==> src/rtl/core_pkg.sv <==
`default_nettype none
// ============================================================================
// Module      : core_pkg
// Description : Shared core types and constants for the M-extension unit.
// Revision    : 1.0 - initial release
// ============================================================================
package core_pkg;

    typedef enum logic [2:0] {
        MUL    = 3'b000,
        MULH   = 3'b001,
        MULHSU = 3'b010,
        MULHU  = 3'b011,
        DIV    = 3'b100,
        DIVU   = 3'b101,
        REM    = 3'b110,
        REMU   = 3'b111
    } muldiv_op_e;

    typedef enum logic [1:0] {
        IDLE = 2'd0,
        CALC = 2'd1,
        DONE = 2'd2
    } mdu_state_e;

    localparam logic [6:0] FUNCT7_MULDIV = 7'b0000001;

    // Two's-complement magnitude when the value is to be read as negative.
    function automatic logic [31:0] abs_if(input logic [31:0] v, input logic neg);
        return neg ? (~v + 32'd1) : v;
    endfunction

endpackage
`default_nettype wire

==> src/rtl/ex_muldiv_unit.sv <==
`default_nettype none
// ============================================================================
// Module      : ex_muldiv_unit
// Description : Iterative RV32M multiply/divide unit (radix-2, 32 iterations).
// Revision    : 1.0 - initial release
// ============================================================================
module ex_muldiv_unit
    import core_pkg::*;
#(
    parameter int XLEN = 32
) (
    input  logic            clk,
    input  logic            rst,
    input  logic            valid_i,
    input  logic [2:0]      funct3_i,
    input  logic [XLEN-1:0] rs1_i,
    input  logic [XLEN-1:0] rs2_i,
    input  logic            flush_i,
    output logic            stall_o,
    output logic            done_o,
    output logic [XLEN-1:0] result_o
);

    localparam int               ACC_W    = 2 * XLEN;
    localparam logic [XLEN-1:0]  c_int_min = {1'b1, {(XLEN-1){1'b0}}};
    localparam logic [XLEN-1:0]  c_all_one = {XLEN{1'b1}};
    localparam logic [4:0]       c_last    = 5'd31;

    mdu_state_e        r_state;
    mdu_state_e        w_state_next;
    logic [4:0]        r_cnt;
    muldiv_op_e        r_op;
    logic              r_neg_q;
    logic              r_neg_r;
    logic [XLEN-1:0]   r_opnd;
    logic [ACC_W-1:0]  r_acc;

    muldiv_op_e        w_op;
    logic              w_accept;
    logic              w_a_signed;
    logic              w_b_signed;
    logic              w_sa;
    logic              w_sb;
    logic [XLEN-1:0]   w_mag_a;
    logic [XLEN-1:0]   w_mag_b;
    logic              w_div_zero;
    logic              w_ovf;
    logic              w_special;
    logic [XLEN-1:0]   w_special_res;

    logic [XLEN:0]     w_mul_sum;
    logic [ACC_W-1:0]  w_mul_next;
    logic              w_div_ge;
    logic [XLEN-1:0]   w_div_sub;
    logic [ACC_W-1:0]  w_div_next;
    logic [ACC_W-1:0]  w_acc_next;
    logic [ACC_W-1:0]  w_prod;
    logic [XLEN-1:0]   w_quot;
    logic [XLEN-1:0]   w_rem;
    logic [XLEN-1:0]   w_final;

    // ---------------- operand decode ----------------
    assign w_op       = muldiv_op_e'(funct3_i);
    assign w_accept   = valid_i & ~flush_i;
    assign w_a_signed = (w_op == MULH) || (w_op == MULHSU) || (w_op == DIV) || (w_op == REM);
    assign w_b_signed = (w_op == MULH) || (w_op == DIV) || (w_op == REM);
    assign w_sa       = w_a_signed & rs1_i[XLEN-1];
    assign w_sb       = w_b_signed & rs2_i[XLEN-1];
    assign w_mag_a    = abs_if(rs1_i, w_sa);
    assign w_mag_b    = abs_if(rs2_i, w_sb);

    assign w_div_zero = funct3_i[2] & (rs2_i == '0);
    assign w_ovf      = ((w_op == DIV) || (w_op == REM)) &&
                        (rs1_i == c_int_min) && (rs2_i == c_all_one);
    assign w_special  = w_div_zero | w_ovf;

    always_comb begin
        w_special_res = '0;
        if (w_div_zero) begin
            w_special_res = funct3_i[1] ? rs1_i : c_all_one;
        end else if (w_ovf) begin
            w_special_res = funct3_i[1] ? '0 : c_int_min;
        end
    end

    // ---------------- iteration datapath ----------------
    // Multiply: multiplier sits in the low half and shifts out LSB first.
    assign w_mul_sum  = {1'b0, r_acc[ACC_W-1:XLEN]} + (r_acc[0] ? {1'b0, r_opnd} : '0);
    assign w_mul_next = {w_mul_sum, r_acc[XLEN-1:1]};

    // Divide: {remainder, dividend/quotient}; the shifted remainder needs XLEN+1 bits.
    assign w_div_ge   = r_acc[ACC_W-1:XLEN-1] >= {1'b0, r_opnd};
    assign w_div_sub  = r_acc[ACC_W-2:XLEN-1] - r_opnd;
    assign w_div_next = w_div_ge ? {w_div_sub, r_acc[XLEN-2:0], 1'b1}
                                 : {r_acc[ACC_W-2:0], 1'b0};

    assign w_acc_next = r_op[2] ? w_div_next : w_mul_next;

    assign w_prod = r_neg_q ? (~w_acc_next + 1'b1) : w_acc_next;
    assign w_quot = r_neg_q ? (~w_acc_next[XLEN-1:0] + 1'b1) : w_acc_next[XLEN-1:0];
    assign w_rem  = r_neg_r ? (~w_acc_next[ACC_W-1:XLEN] + 1'b1) : w_acc_next[ACC_W-1:XLEN];

    always_comb begin
        w_final = '0;
        if (r_op[2]) begin
            w_final = r_op[1] ? w_rem : w_quot;
        end else if (r_op == MUL) begin
            w_final = w_prod[XLEN-1:0];
        end else begin
            w_final = w_prod[ACC_W-1:XLEN];
        end
    end

    // ---------------- FSM ----------------
    always_ff @(posedge clk) begin
        if (rst) begin
            r_state <= IDLE;
        end else begin
            r_state <= w_state_next;
        end
    end

    always_comb begin
        w_state_next = r_state;
        stall_o      = 1'b0;
        done_o       = 1'b0;
        case (r_state)
            IDLE: begin
                if (w_accept) begin
                    stall_o      = 1'b1;
                    w_state_next = w_special ? DONE : CALC;
                end
            end
            CALC: begin
                stall_o = 1'b1;
                if (r_cnt == c_last) begin
                    w_state_next = DONE;
                end
            end
            DONE: begin
                done_o       = 1'b1;
                w_state_next = IDLE;
            end
            default: w_state_next = IDLE;
        endcase
        // A kill beats everything; the killed op must not be seen as done.
        if (flush_i) begin
            w_state_next = IDLE;
            done_o       = 1'b0;
        end
        if (rst) begin
            stall_o = 1'b0;
            done_o  = 1'b0;
        end
    end

    // ---------------- operand / accumulator / result registers ----------------
    always_ff @(posedge clk) begin
        if (rst) begin
            r_cnt    <= '0;
            r_op     <= MUL;
            r_neg_q  <= 1'b0;
            r_neg_r  <= 1'b0;
            r_opnd   <= '0;
            r_acc    <= '0;
            result_o <= '0;
        end else begin
            case (r_state)
                IDLE: begin
                    if (w_accept) begin
                        r_cnt   <= '0;
                        r_op    <= w_op;
                        r_neg_q <= w_sa ^ w_sb;
                        r_neg_r <= w_sa;
                        if (funct3_i[2]) begin
                            r_opnd <= w_mag_b;
                            r_acc  <= {{XLEN{1'b0}}, w_mag_a};
                        end else begin
                            r_opnd <= w_mag_a;
                            r_acc  <= {{XLEN{1'b0}}, w_mag_b};
                        end
                        if (w_special) begin
                            result_o <= w_special_res;
                        end
                    end
                end
                CALC: begin
                    if (!flush_i) begin
                        r_acc <= w_acc_next;
                        r_cnt <= r_cnt + 5'd1;
                        if (r_cnt == c_last) begin
                            result_o <= w_final;
                        end
                    end
                end
                default: ;
            endcase
        end
    end

endmodule
`default_nettype wire

==> config.mk <==
export PLATFORM = asap7
export DESIGN_NAME = ex_muldiv_unit
export DESIGN_NICKNAME = d
export VERILOG_FILES = /design/src/rtl/core_pkg.sv /design/src/rtl/ex_muldiv_unit.sv
export SDC_FILE = /design/constraint.sdc
export NUM_CORES = 1
export LEC_CHECK = 0
export ABC_AREA = 1
export BUFFER_PORTS_ARGS = -buffer_cell BUFx2_ASAP7_75t_R
export CAP_MARGIN = 20
export CORE_UTILIZATION = 64
export CORNER = BC
export DETAILED_ROUTE_END_ITERATION = 7
export PLACE_DENSITY = 0.84
export RECOVER_POWER = 100
export SLEW_MARGIN = 15
export SYNTH_ARGS = -nofsm -noshare
export SYNTH_HDL_FRONTEND = slang
export SYNTH_SLANG_ARGS = --single-unit
==> constraint.sdc <==
# times in ps, capacitances in fF
create_clock -name clk -period 525 [get_ports clk]
set_input_delay 78.75 -clock clk [delete_from_list [all_inputs] [get_ports clk]]
set_output_delay 78.75 -clock clk [all_outputs]
set_load 5 [all_outputs]
* Word level (Yosys, flattened, before mapping)
Index checks and enable logic that the tools add are counted.
** Word-level totals
- Bits in registers :: 140
- Output and inout port bits :: 34
** Operators by class
- $add $sub $neg :: 8
- Magnitude comparators :: 1
- Equal/unequal tests :: 13
- Multiplexer cells :: 38
- Bitwise operators :: 12
- Reductions and logical operators :: 17
** Operators with widths (count)
- 32-bit 2-to-1 mux :: 18
- 64-bit 2-to-1 mux :: 5
- 32-bit by 1-bit adder with 32-bit output, second input constant :: 4
- 32-bit NOT :: 4
- 64-bit one-hot mux with 2 select lines :: 1
- 64-bit by 1-bit adder with 64-bit output, second input constant :: 1
- 32-bit equality test, second input constant :: 2
- 64-bit NOT :: 1
- 32-bit one-hot mux with 2 select lines :: 1
- 32-bit by 32-bit adder with 33-bit output :: 1
- 33-bit by 32-bit >= comparator with 1-bit output :: 1
- 32-bit logical NOT :: 1
- 32-bit subtractor :: 1
- 5-bit 2-to-1 mux :: 2
- 5-bit one-hot mux with 2 select lines :: 1
- 2-bit inequality test, second input constant :: 4
- 3-bit equality test, second input constant :: 2
- 1-bit logical OR :: 6
- 2-bit 2-to-1 mux :: 3
- 5-bit by 1-bit adder with 5-bit output, second input constant :: 1
- 5-bit equality test, second input constant :: 1
- 1-bit 2-to-1 mux :: 5
- 5-bit AND reduction :: 1
- 1-bit AND :: 4
- 16 further kinds :: 18

* Logic depth before layout (Yosys ltp)
Gate-level depths: netlist (run 1).
- Depth after elaboration :: 11
- Depth in mapped cells :: 27

* Worst setup path after synthesis (run 1)
Ideal clock, no wire load.
- Path kind :: register to register
- Start point :: register r_acc[0]
- End point :: register result_o[24]
- Library setup time :: 14.9 ps
- Data arrival time :: 403.4 ps
- Required time :: 510.1 ps
- Slack :: 106.7 ps
- Cell stages (with the launch flop) :: 26
- Buffers on the path :: 3
- Cells stage by stage :: DFFHQNx1 > BUFx6f > BUFx12f > BUFx4f > NOR3x1 > INVx1 > FAx1 > AOI211x1 > NOR2x1 > NAND2x1 > AOI21x1 > NAND2x1 > OAI21x1 > NAND2x1 > AOI21x1 > NOR2x1 > NAND2x1 > NOR2x2 > NAND2x2 > NOR2x1 > NAND2x1 > AOI21x1 > OR2x2 > AOI21x1 > OAI21x1 > AOI21x1
** Between the ends
- Word-level cells in the longest chain between the ends :: 11
- Elaborated cells between the ends (all ways) :: 19
- Classes of those cells :: add/sub: 4; mux: 12; bitwise: 3
** RTL lines
- from (decl) :: RTL line ex_muldiv_unit.sv:36 : logic [ACC_W-1:0] r_acc;
- from (signal assigned) :: RTL line ex_muldiv_unit.sv:177 : r_acc <= {{XLEN{1'b0}}, w_mag_a};
- from (signal assigned) :: RTL line ex_muldiv_unit.sv:180 : r_acc <= {{XLEN{1'b0}}, w_mag_b};
- from (signal assigned) :: RTL line ex_muldiv_unit.sv:189 : r_acc <= w_acc_next;
- 32-bit 2-to-1 mux :: RTL line ex_muldiv_unit.sv:88 : assign w_mul_sum = {1'b0, r_acc[ACC_W-1:XLEN]} + (r_acc[0] ? {1'b0, r_opnd} : '0);
- 32-bit by 32-bit adder with 33-bit output :: RTL line ex_muldiv_unit.sv:88
- 64-bit 2-to-1 mux (*) :: RTL line ex_muldiv_unit.sv:97 : assign w_acc_next = r_op[2] ? w_div_next : w_mul_next;
- 64-bit NOT or 32-bit NOT (tied branches) :: RTL line ex_muldiv_unit.sv:99, ex_muldiv_unit.sv:101
- 64-bit by 1-bit adder with 64-bit output or 32-bit by 1-bit adder with 32-bit output (tied branches) :: RTL line ex_muldiv_unit.sv:99, ex_muldiv_unit.sv:101
- 64-bit 2-to-1 mux or 32-bit 2-to-1 mux (tied branches) :: RTL line ex_muldiv_unit.sv:99, ex_muldiv_unit.sv:101
- 32-bit 2-to-1 mux, on equally long branches :: RTL line ex_muldiv_unit.sv:107, ex_muldiv_unit.sv:106
- 32-bit 2-to-1 mux (*) :: RTL line ex_muldiv_unit.sv:105 : if (r_op[2]) begin
- 32-bit 2-to-1 mux (*) :: RTL line ex_muldiv_unit.sv:191 : if (r_cnt == c_last) begin
- 32-bit 2-to-1 mux (*) :: RTL line ex_muldiv_unit.sv:188 : if (!flush_i) begin
- 32-bit one-hot mux with 2 select lines (*) :: RTL line ex_muldiv_unit.sv:168 : case (r_state)
- to (signal assigned) :: RTL line ex_muldiv_unit.sv:183 : result_o <= w_special_res;
- to (signal assigned) :: RTL line ex_muldiv_unit.sv:192 : result_o <= w_final;
- to (decl) :: RTL line ex_muldiv_unit.sv:21 : output logic [XLEN-1:0] result_o
Mark *: on every way between the ends. The rest lies on a longest branch, timed or not. The select of a mux whose other input is x is not followed.
A chain may end at the register's enable or synchronous reset.

* Worst setup path after layout (run 1)
- Start point :: register r_opnd[26]
- End point :: register result_o[21]
** Between the ends
- Word-level cells in the longest chain between the ends :: 11
- Elaborated cells between the ends (all ways) :: 18
- Classes of those cells :: add/sub: 3; order compare: 1; mux: 11; bitwise: 3
** RTL lines
- from (decl) :: RTL line ex_muldiv_unit.sv:35 : logic [XLEN-1:0] r_opnd;
- from (signal assigned) :: RTL line ex_muldiv_unit.sv:176 : r_opnd <= w_mag_b;
- from (signal assigned) :: RTL line ex_muldiv_unit.sv:179 : r_opnd <= w_mag_a;
- 33-bit by 32-bit >= comparator with 1-bit output (*) :: RTL line ex_muldiv_unit.sv:92 : assign w_div_ge = r_acc[ACC_W-1:XLEN-1] >= {1'b0, r_opnd};
- 64-bit 2-to-1 mux (*) :: RTL line ex_muldiv_unit.sv:94 : assign w_div_next = w_div_ge ? {w_div_sub, r_acc[XLEN-2:0], 1'b1}
- 64-bit 2-to-1 mux (*) :: RTL line ex_muldiv_unit.sv:97
- 64-bit NOT, or another cell as far along :: RTL line ex_muldiv_unit.sv:99 : assign w_prod = r_neg_q ? (~w_acc_next + 1'b1) : w_acc_next;
- 64-bit by 1-bit adder with 64-bit output, or another cell as far along :: RTL line ex_muldiv_unit.sv:99
- 64-bit 2-to-1 mux, or another cell as far along :: RTL line ex_muldiv_unit.sv:99
- 32-bit 2-to-1 mux, on equally long branches :: RTL line ex_muldiv_unit.sv:107, ex_muldiv_unit.sv:106
- 32-bit 2-to-1 mux (*) :: RTL line ex_muldiv_unit.sv:105
- 32-bit 2-to-1 mux (*) :: RTL line ex_muldiv_unit.sv:191
- 32-bit 2-to-1 mux (*) :: RTL line ex_muldiv_unit.sv:188
- 32-bit one-hot mux with 2 select lines (*) :: RTL line ex_muldiv_unit.sv:168
Marked as above.

==> reports/qor.yml, run 1 <==
run_status:
  status: "completed"
clocking:
  postCtsHoldBufs: 0
  h-tree-depth: 4
  numClockSinks: 140
  clock_latency_ps: 68
  cts_tree: "built"
  post-cts-setup-buffer-count: 0
  cts_buffers: 17
  clockRootBuffer: "BUFx8"
  cts_buffer_depth: 2
  cts.repair.resized: 0
  clk_pin_slew_ps: 12
min_path:
  hp-class: "input pin to flop"
  worstHoldPathCells: 4
timing:
  hold_violations: 0
  clock-skew-final_ps: 12.1
  period_needed_ps: 504
  slew_violations: 0
  worstMarginPinSlew_ps: 214
  max_slew_margin: 0.331
  setup-tns-final_ps: 0
  setup_viol: 0
  fin_crit_sh: 0.961
  hold_slack_ps: 41.5
  rsz0062_at_grt: "false"
  fmax_ghz: 1.98
synth:
  synthArstFlopShare: 0
  yosys-top-cells-area: "DFFHQNx1 12%, AOI21x1 11%, OAI21x1 9.6%, NOR2x1 9.6%, NAND2x1 9.4%"
  synth_common_cells: "387 x INVx1, 368 x NOR2x1, 359 x NAND2x1, 317 x AOI21x1, 277 x OAI21x1"
  synth_cell_types: 48
  synth_area_um2: 336
  ys.flop_type: "DFFHQNx1"
  synth_most_common_cell: "INVx1"
  synth_simple_gate_area_share: 0.331
  ys_seq_elements: 140
  syn_nets: 3207
  yosys_warnings: 1
  seq_area_frac_synth: 0.122
  avgSynthCellArea_um2: 0.107
  yosysTopAreaCell: "DFFHQNx1"
  synth_adder_area_share: 0.00239
  synth-compound-area-share: 0.347
  synth_comb_area_leader: "compound AO/OA/AOI/OAI gates"
  postSynthCellCount: 3134
  synth-xor-area-share: 0.104
  synth_top_area_frac: 0.122
route:
  first_iter_violations: 496
  drc: 0
  dr_wl_m3_um: 4830
  ant_nets: 0
  routed_wirelength_um: 9920
  vias: 28100
  m2_length_um: 2980
  wl_per_cell_um: 2.99
  drt-vias-per-instance: 8.47
  dr.pass1.iters: 4
  wl_m4_um: 1510
floorplanning:
  die-area_um2: 620
  pin_count: 105
  rows: 84
  initial_utilization: 0.648
  core_area_um2: 518
  die_w_um: 24.9
  die_h_um: 24.9
worst_setup_path:
  cp-start-kind: "flop"
  required_ps: 587
  crit_path_frequent_cell: "NAND2x1"
  crit_type: "flop to flop"
  slowest_stage: "DFFHQNx1"
  cp.arrival_ps: 566
  slowest_delay_ps: 66
  ff2ff_path_depth: 24
  path_cells: "INVx1 > NOR2x1 > NOR2x1 > NAND2x1 > INVx1 > NAND2x1 > NOR3x1 > NAND2x1 > NAND2x1 > AOI21x1 > BUFx3 > NOR2x1 > INVx1 > AOI21x1 > NAND2x1 > NOR2x2 > NAND2x2 > NOR2x1 > AO21x1 > XOR2x1 > NAND2x1 > AOI21x1 > NAND2x1 > AOI21x1"
  critical_path_peak_fanout: 23
  end_kind: "flop"
grt:
  grt_pass1_wl_um: 14400
  first_global_vias: 25100
  grt_start_max_net_pins: 82
  grt_remaining_overflow: 0
  grtUsageTotal: 0.190
finish:
  area_growth_pct: 3.26
  nets: 3211
  design_area_um2: 347
  diodes: 0
  final_core_util: 0.669
  drive_above_1_share: 0.265
power_and_ir_drop:
  p_per_area_nw_per_um2: 6360
  report.power.total_uw: 2210
  p_leak_uw: 0.241
  vdd_drop_max_uv: 4250
placed_design:
  dpl_cell_area_um2: 338
  post-dp-hpwl_um: 8120
  gp_congestion: 0.695
  port-buffer-count: 104
flow_run:
  cap_violations: 0
[per-stage QoR]
stage | instances | worst slack, ps
after detailed placement | 3287 | 46.0
after global routing | 3319 | 12.5
after floorplan | 3134 | 107
after global placement | 3287 | 51.0
after CTS | 3319 | 45.3
final | 3319 | 20.6
[final cells by class]
type	count	area (um^2)
Sequential cell	140	40.9
Clock buffer	21	6.44
Clock inverter	11	2.77
Fill cell	2660	171
Multi-Input combinational cell	2437	263
Tap cell	168	4.90
Timing Repair Buffer	138	10.9
Inverter	404	18.0
[flip-flops by register name, indices dropped and copies added, names as in the netlist]
name,count
r_op,3
r_opnd,32
result_o,32
r_neg_q,1
r_cnt,5
r_neg_r,1
r_acc,64
r_state,2
[power by group]
group	leakage, uW	switching (uW)	internal [uW]
logic	0.210	685	447
clock network	0.00759	238	377
registers	0.0230	30.2	428
total	0.241	954	1250
[cells by family after synthesis]
| kind of cell | count (synthesis) |
|---|---|
| DFF | 140 |
| AOI/OAI and AO/OA | 1043 |
| xor gates and xnor gates | 218 |
| and+or+nand+nor | 1171 |
| adders and majority gates | 5 |
| buffers and inverters | 557 |
[layer usage]
layer  vias up  part of all wire  track usage
M1       10200                 -            -
M2       15100              0.30        0.394
M3        2469              0.49        0.393
M4         320              0.15       0.0650
M5           4             0.059       0.0728
M6           0           0.00040            0
M7           -                 0            0
[worst max-delay path, delay by kind of cell (launching register included)]
kind                      cells  cell delay, ps
xor gates and xnor gates      1              19
DFF                           1              66
AOI/OAI and AO/OA             5              72
buffers and inverters         4              70
and+or+nand+nor              14             249
[cell usage in the layout (no fill, tap or decap), types with 139 or more instances in the layout]
cell type  instances
NOR2x1           371
OA21x2           140
AO21x1           215
XOR2x2           169
AND2x2           202
NAND2x1          364
OAI21x1          277
AOI21x1          317
DFFHQNx1         139
INVx1            387
[path summary, 6_finish.rpt]
kind | from | endpoint | slack [ps]
worst max-delay path | r_opnd[26] | result_o[21] | 21
worst min-delay path | rs1_i[4] | result_o[4] | 41
worst min register to register | r_cnt[2] | r_cnt[2] | 45
worst max register to register | r_opnd[26] | result_o[21] | 21
Note: power is estimated with default switching activity, not from simulation.
==> inputs of run 2 (changes only) <==
--- a/config.mk
+++ b/config.mk
@@ -13,6 +13,7 @@
 export DETAILED_ROUTE_END_ITERATION = 7
 export PLACE_DENSITY = 0.84
 export RECOVER_POWER = 100
+export REMOVE_ABC_BUFFERS = 1
 export SLEW_MARGIN = 15
 export SYNTH_ARGS = -nofsm -noshare
 export SYNTH_HDL_FRONTEND = slang
==> reports/qor.yml, run 2 (synthesis results as in run 1) <==
worst_setup_path:
  crit_type: "flop to flop"  # unchanged
  ff2ff_path_depth: 23  # was 24
  crit_buf_inv: 5  # was 4
  path_cells: "XOR2x2 > INVx2 > NAND2x1 > INVx1 > NAND2x1 > NOR3x1 > NAND2x1 > NAND2x1 > AOI21x1 > BUFx6f > NAND2x1 > AOI21x1 > NAND2x1 > NOR2x2 > INVx1 > NOR3x1 > AOI21x1 > INVx2 > OAI21x1 > AND2x2 > OAI21x1 > NAND2x1 > AOI21x1"  # was INVx1 > NOR2x1 > NOR2x1 > NAND2x1 > INVx1 > NAND2x1 > NOR3x1 > NAND2x1 > NAND2x1 > AOI21x1 > BUFx3 > NOR2x1 > INVx1 > AOI21x1 > NAND2x1 > NOR2x2 > NAND2x2 > NOR2x1 > AO21x1 > XOR2x1 > NAND2x1 > AOI21x1 > NAND2x1 > AOI21x1
  slowest_stage: "DFFHQNx1"  # unchanged
  timing.rr.start: "r_opnd[27]"  # was r_opnd[26]
  reg2reg_to: "result_o[23]"  # was result_o[21]
  cp_top_family: "simple AND/OR/NAND/NOR gates"  # unchanged
  reg2reg_slack_ps: 17  # was 21 ps
  critical_path_peak_fanout: 20  # was 23
  cp-start-kind: "flop"  # unchanged
  required_ps: 572  # was 587 ps
  slowest_delay_ps: 55  # was 66 ps
  end_kind: "flop"  # unchanged
  crit_path_frequent_cell: "NAND2x1"  # unchanged
  cp.arrival_ps: 555  # was 566 ps
clocking:
  cts_buffers: 17  # unchanged
  postCtsHoldBufs: 0  # unchanged
  cts_tree: "built"  # unchanged
  cts.repair.resized: 0  # unchanged
  cts_buffer_depth: 2  # unchanged
  numClockSinks: 140  # unchanged
  clock_latency_ps: 66  # was 68 ps
  clk_pin_slew_ps: 12  # about the same
  clockRootBuffer: "BUFx8"  # unchanged
  h-tree-depth: 4  # unchanged
  post-cts-setup-buffer-count: 0  # unchanged
power_and_ir_drop:
  p_per_area_nw_per_um2: 6310  # was 6360 nW/um^2
  p_leak_uw: 0.242  # was 0.241 uW
  vdd_drop_max_uv: 3860  # was 4250 uV
finish:
  diodes: 0  # unchanged
  nets: 3226  # was 3211
  final_common_cell: "INVx1"  # unchanged
  drive_above_1_share: 0.268  # was 0.265
  final_core_util: 0.668  # was 0.669
  reg.largest.list: "r_acc x64, r_opnd x32, result_o x32"  # unchanged
  regMostFlops: "r_acc"  # unchanged
  seqCellArea_um2: 40.9  # unchanged
  nFillCells: 2746  # was 2660
  multiInputGateArea_um2: 263  # about the same
  area_growth_pct: 3.15  # was 3.26%
  largest_reg_flops: 64  # unchanged
  final_cell_mix: "389 x INVx1, 373 x NOR2x1, 362 x NAND2x1"  # was 387 x INVx1, 371 x NOR2x1, 364 x NAND2x1
grt:
  first_global_vias: 25300  # was 25.1k
  grt_pass1_wl_um: 14100  # was 14400 um
  grtUsageTotal: 0.184  # was 0.190
  grt_start_max_net_pins: 105  # was 82
  grt_remaining_overflow: 0  # unchanged
floorplanning:
  die_w_um: 24.9  # unchanged
  initial_utilization: 0.648  # unchanged
  pin_count: 105  # unchanged
  rows: 84  # unchanged
  die-area_um2: 620  # unchanged
  die_h_um: 24.9  # unchanged
  core_area_um2: 518  # unchanged
placed_design:
  port-buffer-count: 104  # unchanged
  dp_slack_ps: 42.3  # was 46.0 ps
  gp_congestion: 0.706  # was 0.695
  post-dp-hpwl_um: 7850  # was 8120 um
min_path:
  hp-class: "input pin to flop"  # unchanged
  worstHoldEndpoint: "r_op[0]"  # was result_o[4]
  hold_start: "funct3_i[0]"  # was rs1_i[4]
  worstHoldPathCells: 2  # was 4
timing:
  worstMarginPinSlew_ps: 437  # was 214 ps
  setup_viol: 0  # unchanged
  slew_violations: 105  # was 0
  max_slew_margin: -0.366  # was 0.331
  fin_crit_sh: 0.968  # was 0.961
  hold_violations: 0  # unchanged
  period_needed_ps: 508  # was 504 ps
  fin_ws_ps: 16.6  # was 20.6 ps
  clock-skew-final_ps: 8.91  # was 12.1 ps
  rsz0062_at_grt: "false"  # unchanged
  fmax_ghz: 1.97  # was 1.98 GHz
route:
  routed_wirelength_um: 9570  # was 9920 um
  wl_per_cell_um: 2.87  # was 2.99 um
  vias: 27800  # was 28.1k
  ant_nets: 0  # unchanged
  dr.pass1.iters: 5  # was 4
  drt-vias-per-instance: 8.35  # was 8.47
  drc: 0  # unchanged
  first_iter_violations: 445  # was 496
run_status:
  violations: "max-capacitance violations, max-slew violations"
  status: "complete, but fails checks"  # was completed
flow_run:
  cap_violations: 1  # was 0
## run 2: cell types whose count changed in the layout (fill, tap and decap cells not counted), moves of 3 or more
cell | previous run | this run
CKINVDCx5p33 | 4 | 0
BUFx2 | 107 | 111
CKINVDCx6p67 | 3 | 0
INVx5 | 1 | 4
BUFx3 | 24 | 35
## run 2: worst max path at each step
stage / depth (start not counted) / end / slack (ps) / startpoint
floorplan: 17 / result_o[26] / -571 / r_op[2]
global placement: 23 / result_o[13] / 46 / r_opnd[27]
detailed placement: 23 / result_o[24] / 42 / r_acc[44]
CTS: 24 / result_o[24] / 38 / r_opnd[26]
global route: 26 / result_o[25] / 10 / r_opnd[26]
finish: 23 / result_o[23] / 17 / r_opnd[27]
## run 2: where the power goes
| part | internal, uW | switching (uW) |
|---|---|---|
| Sequential | 429 | 28.4 |
| Clock | 379 | 216 |
| Combinational | 454 | 678 |
| Total | 1260 | 923 |
## run 2: stage by stage
stage | total power (uW) | TNS (ps) | hold WS [ps] | instance area, um^2 | cells
2_1_floorplan | 1460 | -38613 | 41.5 | 322 | 2981
3_3_place_gp | 1570 | 0 | 43.8 | 340 | 3302
3_5_place_dp | 1580 | 0 | 43.5 | 340 | 3302
4_1_cts | 2170 | 0 | 35.8 | 347 | 3334
5_1_grt | 2220 | 0 | 37.5 | 346 | 3334
6_report | 2180 | 0 | 36.8 | 346 | 3334
## run 2: metal layers
metal | share of wire | track usage | vias up | wire length, um
M1 | - | - | 10300 | -
M2 | 0.30 | 0.387 | 14800 | 2880
M3 | 0.50 | 0.390 | 2455 | 4770
M4 | 0.16 | 0.0586 | 304 | 1480
M5 | 0.044 | 0.0568 | 6 | 422
M6 | 0.00094 | 0 | 2 | 9
M7 | 0 | 0 | - | 0
## run 2: cell type report
class	count	share of cell area
tap	168	0.0141
sequential	140	0.118
multi-input combinational	2437	0.759
timing repair buffer	153	0.0354
inverter	404	0.0518
clock buffer	23	0.0194
clock inverter	9	0.00248
==> inputs of run 3 (changes only) <==
--- a/config.mk
+++ b/config.mk
@@ -5,7 +5,7 @@
 export SDC_FILE = /design/constraint.sdc
 export NUM_CORES = 1
 export LEC_CHECK = 0
-export ABC_AREA = 1
+export ABC_AREA = 0
 export BUFFER_PORTS_ARGS = -buffer_cell BUFx2_ASAP7_75t_R
 export CAP_MARGIN = 20
 export CORE_UTILIZATION = 64
==> reports/qor.yml, run 3 <==
run_status:
  status: "completed"  # was complete, but fails checks
synth:
  avgSynthCellArea_um2: 0.116  # was 0.107 um^2
  postSynthCellCount: 2663  # was 3134
  synth_most_common_cell: "BUFx2"  # was INVx1
  yosys_warnings: 1  # unchanged
  synth_top_area_frac: 0.133  # was 0.122
  synth_area_um2: 308  # was 336 um^2
  synthArstFlopShare: 0  # unchanged
  synth_common_cells: "230 x BUFx2, 210 x AND2x2, 202 x XNOR2x2, 187 x AO21x1, 176 x NAND2x1"  # was 387 x INVx1, 368 x NOR2x1, 359 x NAND2x1, 317 x AOI21x1, 277 x OAI21x1
  seq_area_frac_synth: 0.133  # was 0.122
  ys.flop_type: "DFFHQNx1"  # unchanged
  yosys-top-cells-area: "DFFHQNx1 13%, XNOR2x2 11%, OA211x2 6.3%, AND2x2 6.0%, BUFx2 5.4%"  # was DFFHQNx1 12%, AOI21x1 11%, OAI21x1 9.6%, NOR2x1 9.6%, NAND2x1 9.4%
  yosysTopAreaCell: "DFFHQNx1"  # unchanged
  synth_cell_types: 40  # was 48
  ys_seq_elements: 140  # unchanged
timing:
  slew_violations: 0  # was 105
  fin_crit_sh: 0.980  # was 0.968
  clock-skew-final_ps: 8.24  # was 8.91 ps
  rsz0062_at_grt: "false"  # unchanged
  setup_viol: 0  # unchanged
  hold_violations: 0  # unchanged
  period_needed_ps: 515  # was 508 ps
  max_slew_margin: 0.292  # was -0.366
  fmax_ghz: 1.94  # was 1.97 GHz
  setup-tns-final_ps: 0  # unchanged
  worstMarginPinSlew_ps: 227  # was 437 ps
floorplanning:
  pin_count: 105  # unchanged
  initial_utilization: 0.652  # was 0.648
  core_area_um2: 472  # was 518 um^2
  rows: 80  # was 84
  die_h_um: 23.9  # was 24.9 um
  die-area_um2: 573  # was 620 um^2
  die_w_um: 23.9  # was 24.9 um
worst_setup_path:
  crit_buf_inv: 3  # was 5
  slowest_delay_ps: 58  # was 55 ps
  cp.arrival_ps: 570  # was 555 ps
  slowest_stage: "DFFHQNx1"  # unchanged
  path_cells: "INVx1 > AND2x2 > MAJx2 > AO21x1 > OR2x2 > AOI21x1 > BUFx2 > AND2x2 > OA211x2 > BUFx3 > AND3x1 > AND3x1 > AO31x2 > XNOR2x2 > AO221x1 > AO221x1 > OA211x2"  # was XOR2x2 > INVx2 > NAND2x1 > INVx1 > NAND2x1 > NOR3x1 > NAND2x1 > NAND2x1 > AOI21x1 > BUFx6f > NAND2x1 > AOI21x1 > NAND2x1 > NOR2x2 > INVx1 > NOR3x1 > AOI21x1 > INVx2 > OAI21x1 > AND2x2 > OAI21x1 > NAND2x1 > AOI21x1
  crit_type: "flop to flop"  # unchanged
  cp_top_family: "compound AO/OA/AOI/OAI gates"  # was simple AND/OR/NAND/NOR gates
  required_ps: 581  # was 572 ps
  end_kind: "flop"  # unchanged
  cp-start-kind: "flop"  # unchanged
  critical_path_peak_fanout: 10  # was 20
finish:
  final_common_cell: "AND2x2"  # was INVx1
  regMostFlops: "r_acc"  # unchanged
  design_area_um2: 323  # was 346 um^2
  final_cell_mix: "210 x AND2x2, 202 x XNOR2x2, 187 x AO21x1"  # was 389 x INVx1, 373 x NOR2x1, 362 x NAND2x1
  drive_above_1_share: 0.452  # was 0.268
  nets: 2759  # was 3226
  largest_reg_flops: 64  # unchanged
  nFillCells: 2394  # was 2746
  diodes: 0  # unchanged
  reg.largest.list: "r_acc x64, r_opnd x32, result_o x32"  # unchanged
  area_growth_pct: 4.94  # was 3.15%
clocking:
  cts_buffer_depth: 2  # unchanged
  clock_latency_ps: 63  # was 66 ps
  numClockSinks: 140  # unchanged
  cts_buffers: 17  # unchanged
  cts_tree: "built"  # unchanged
  h-tree-depth: 4  # unchanged
  clk_pin_slew_ps: 11  # was 12 ps
  post-cts-setup-buffer-count: 0  # unchanged
  clockRootBuffer: "BUFx8"  # unchanged
power_and_ir_drop:
  p_seq_frac: 0.238  # was 0.209
  p_comb_frac: 0.440  # was 0.518
  clkPwrFrac: 0.322  # was 0.272
  p_sw_uw: 669  # was 923 uW
  vdd_drop_max_uv: 7070  # was 3860 uV
  p_leak_uw: 0.239  # was 0.242 uW
  internal-power_uw: 1240  # was 1260 uW
  switching_share: 0.350  # was 0.422
  p_per_area_nw_per_um2: 5900  # was 6310 nW/um^2
route:
  first_iter_violations: 871  # was 445
  routed_wirelength_um: 8860  # was 9570 um
  drt-vias-per-instance: 9.69  # was 8.35
  dr.pass1.iters: 5  # unchanged
  drc: 0  # unchanged
  vias: 27700  # was 27.8k
  wl_per_cell_um: 3.10  # was 2.87 um
  ant_nets: 0  # unchanged
grt:
  grt_start_max_net_pins: 105  # unchanged
  first_global_vias: 23900  # was 25.3k
  grt_pass1_wl_um: 13100  # was 14100 um
  grtUsageTotal: 0.182  # was 0.184
  grt_remaining_overflow: 0  # unchanged
flow_run:
  cap_violations: 0  # was 1
min_path:
  hp-class: "flop to flop"  # was input pin to flop
placed_design:
  gp_congestion: 0.668  # was 0.706
  post-dp-hpwl_um: 6850  # was 7850 um
  port-buffer-count: 104  # unchanged
  dpl_cell_area_um2: 316  # was 340 um^2
run 3: cells by family after synthesis:
group	count (synthesis)	synth area share
DFF	140	0.133
xor gates and xnor gates	253	0.132
adders and majority gates	21	0.00942
and+or+nand+nor	993	0.299
buffers and inverters	380	0.0768
AOI/OAI and AO/OA	876	0.350
run 3: timing repair:
action,CTS,global route
resized for setup,0,2
endpoints found under the setup margin,0,3
hold buffers,0,0
run 3: worst paths after layout:
check	start	end	slack, ps	cells after the start
hold reg to reg	r_acc[4]	r_acc[4]	42	1
setup reg to reg	r_acc[54]	result_o[27]	10	17
hold / removal	r_acc[4]	r_acc[4]	42	1
setup / recovery	r_acc[54]	result_o[27]	10	17
run 3: layer usage:
layer,up-vias,track usage,routed length [um]
M7,-,0,0
M6,0,0,4
M5,6,0.0456,330
M4,297,0.0482,1520
M3,2927,0.370,4310
M2,14700,0.420,2700
M1,9782,-,-
run 3: final cells by class:
| cell class | instances | area [um^2] | area share |
|---|---|---|---|
| multi-input combinational | 2143 | 244 | 0.754 |
| sequential | 140 | 40.9 | 0.126 |
| timing repair buffer | 241 | 19.8 | 0.0612 |
| clock buffer | 27 | 7.49 | 0.0232 |
| inverter | 143 | 6.27 | 0.0194 |
| tap | 160 | 4.67 | 0.0144 |
| clock inverter | 5 | 0.423 | 0.00131 |
run 3: power groups by stage:
stage	Clock (uW)	Combinational, uW	Sequential, uW
2_1_floorplan	0	656	496
3_3_place_gp	0	812	464
3_5_place_dp	0	821	464
4_1_cts	612	824	453
5_1_grt	627	856	454
6_report	614	840	454
run 3: per-stage QoR:
stage | utilization | power (uW) | std cells | hold slack (ps) | worst slack (ps)
3_3_place_gp | 0.668 | 1280 | 2827 | 41.3 | 5.79
6_report | 0.684 | 1910 | 2859 | 42.1 | 10.5
4_1_cts | 0.685 | 1890 | 2859 | 42.0 | 8.63
5_1_grt | 0.684 | 1940 | 2859 | 43.5 | 1.76
3_5_place_dp | 0.668 | 1290 | 2827 | 41.3 | -0.0923
2_1_floorplan | - | 1150 | 2426 | 38.8 | -448
run 3: worst reg2reg max path, delay by kind of cell (launching register included):
family | cells | stage delay [ps]
XOR/XNOR | 1 | 25
AO/OA/AOI/OAI | 7 | 164
AND/OR/NAND/NOR | 5 | 158
flip-flops | 1 | 58
buffers and inverters | 3 | 81
adder cells (fa/ha/maj) | 1 | 22
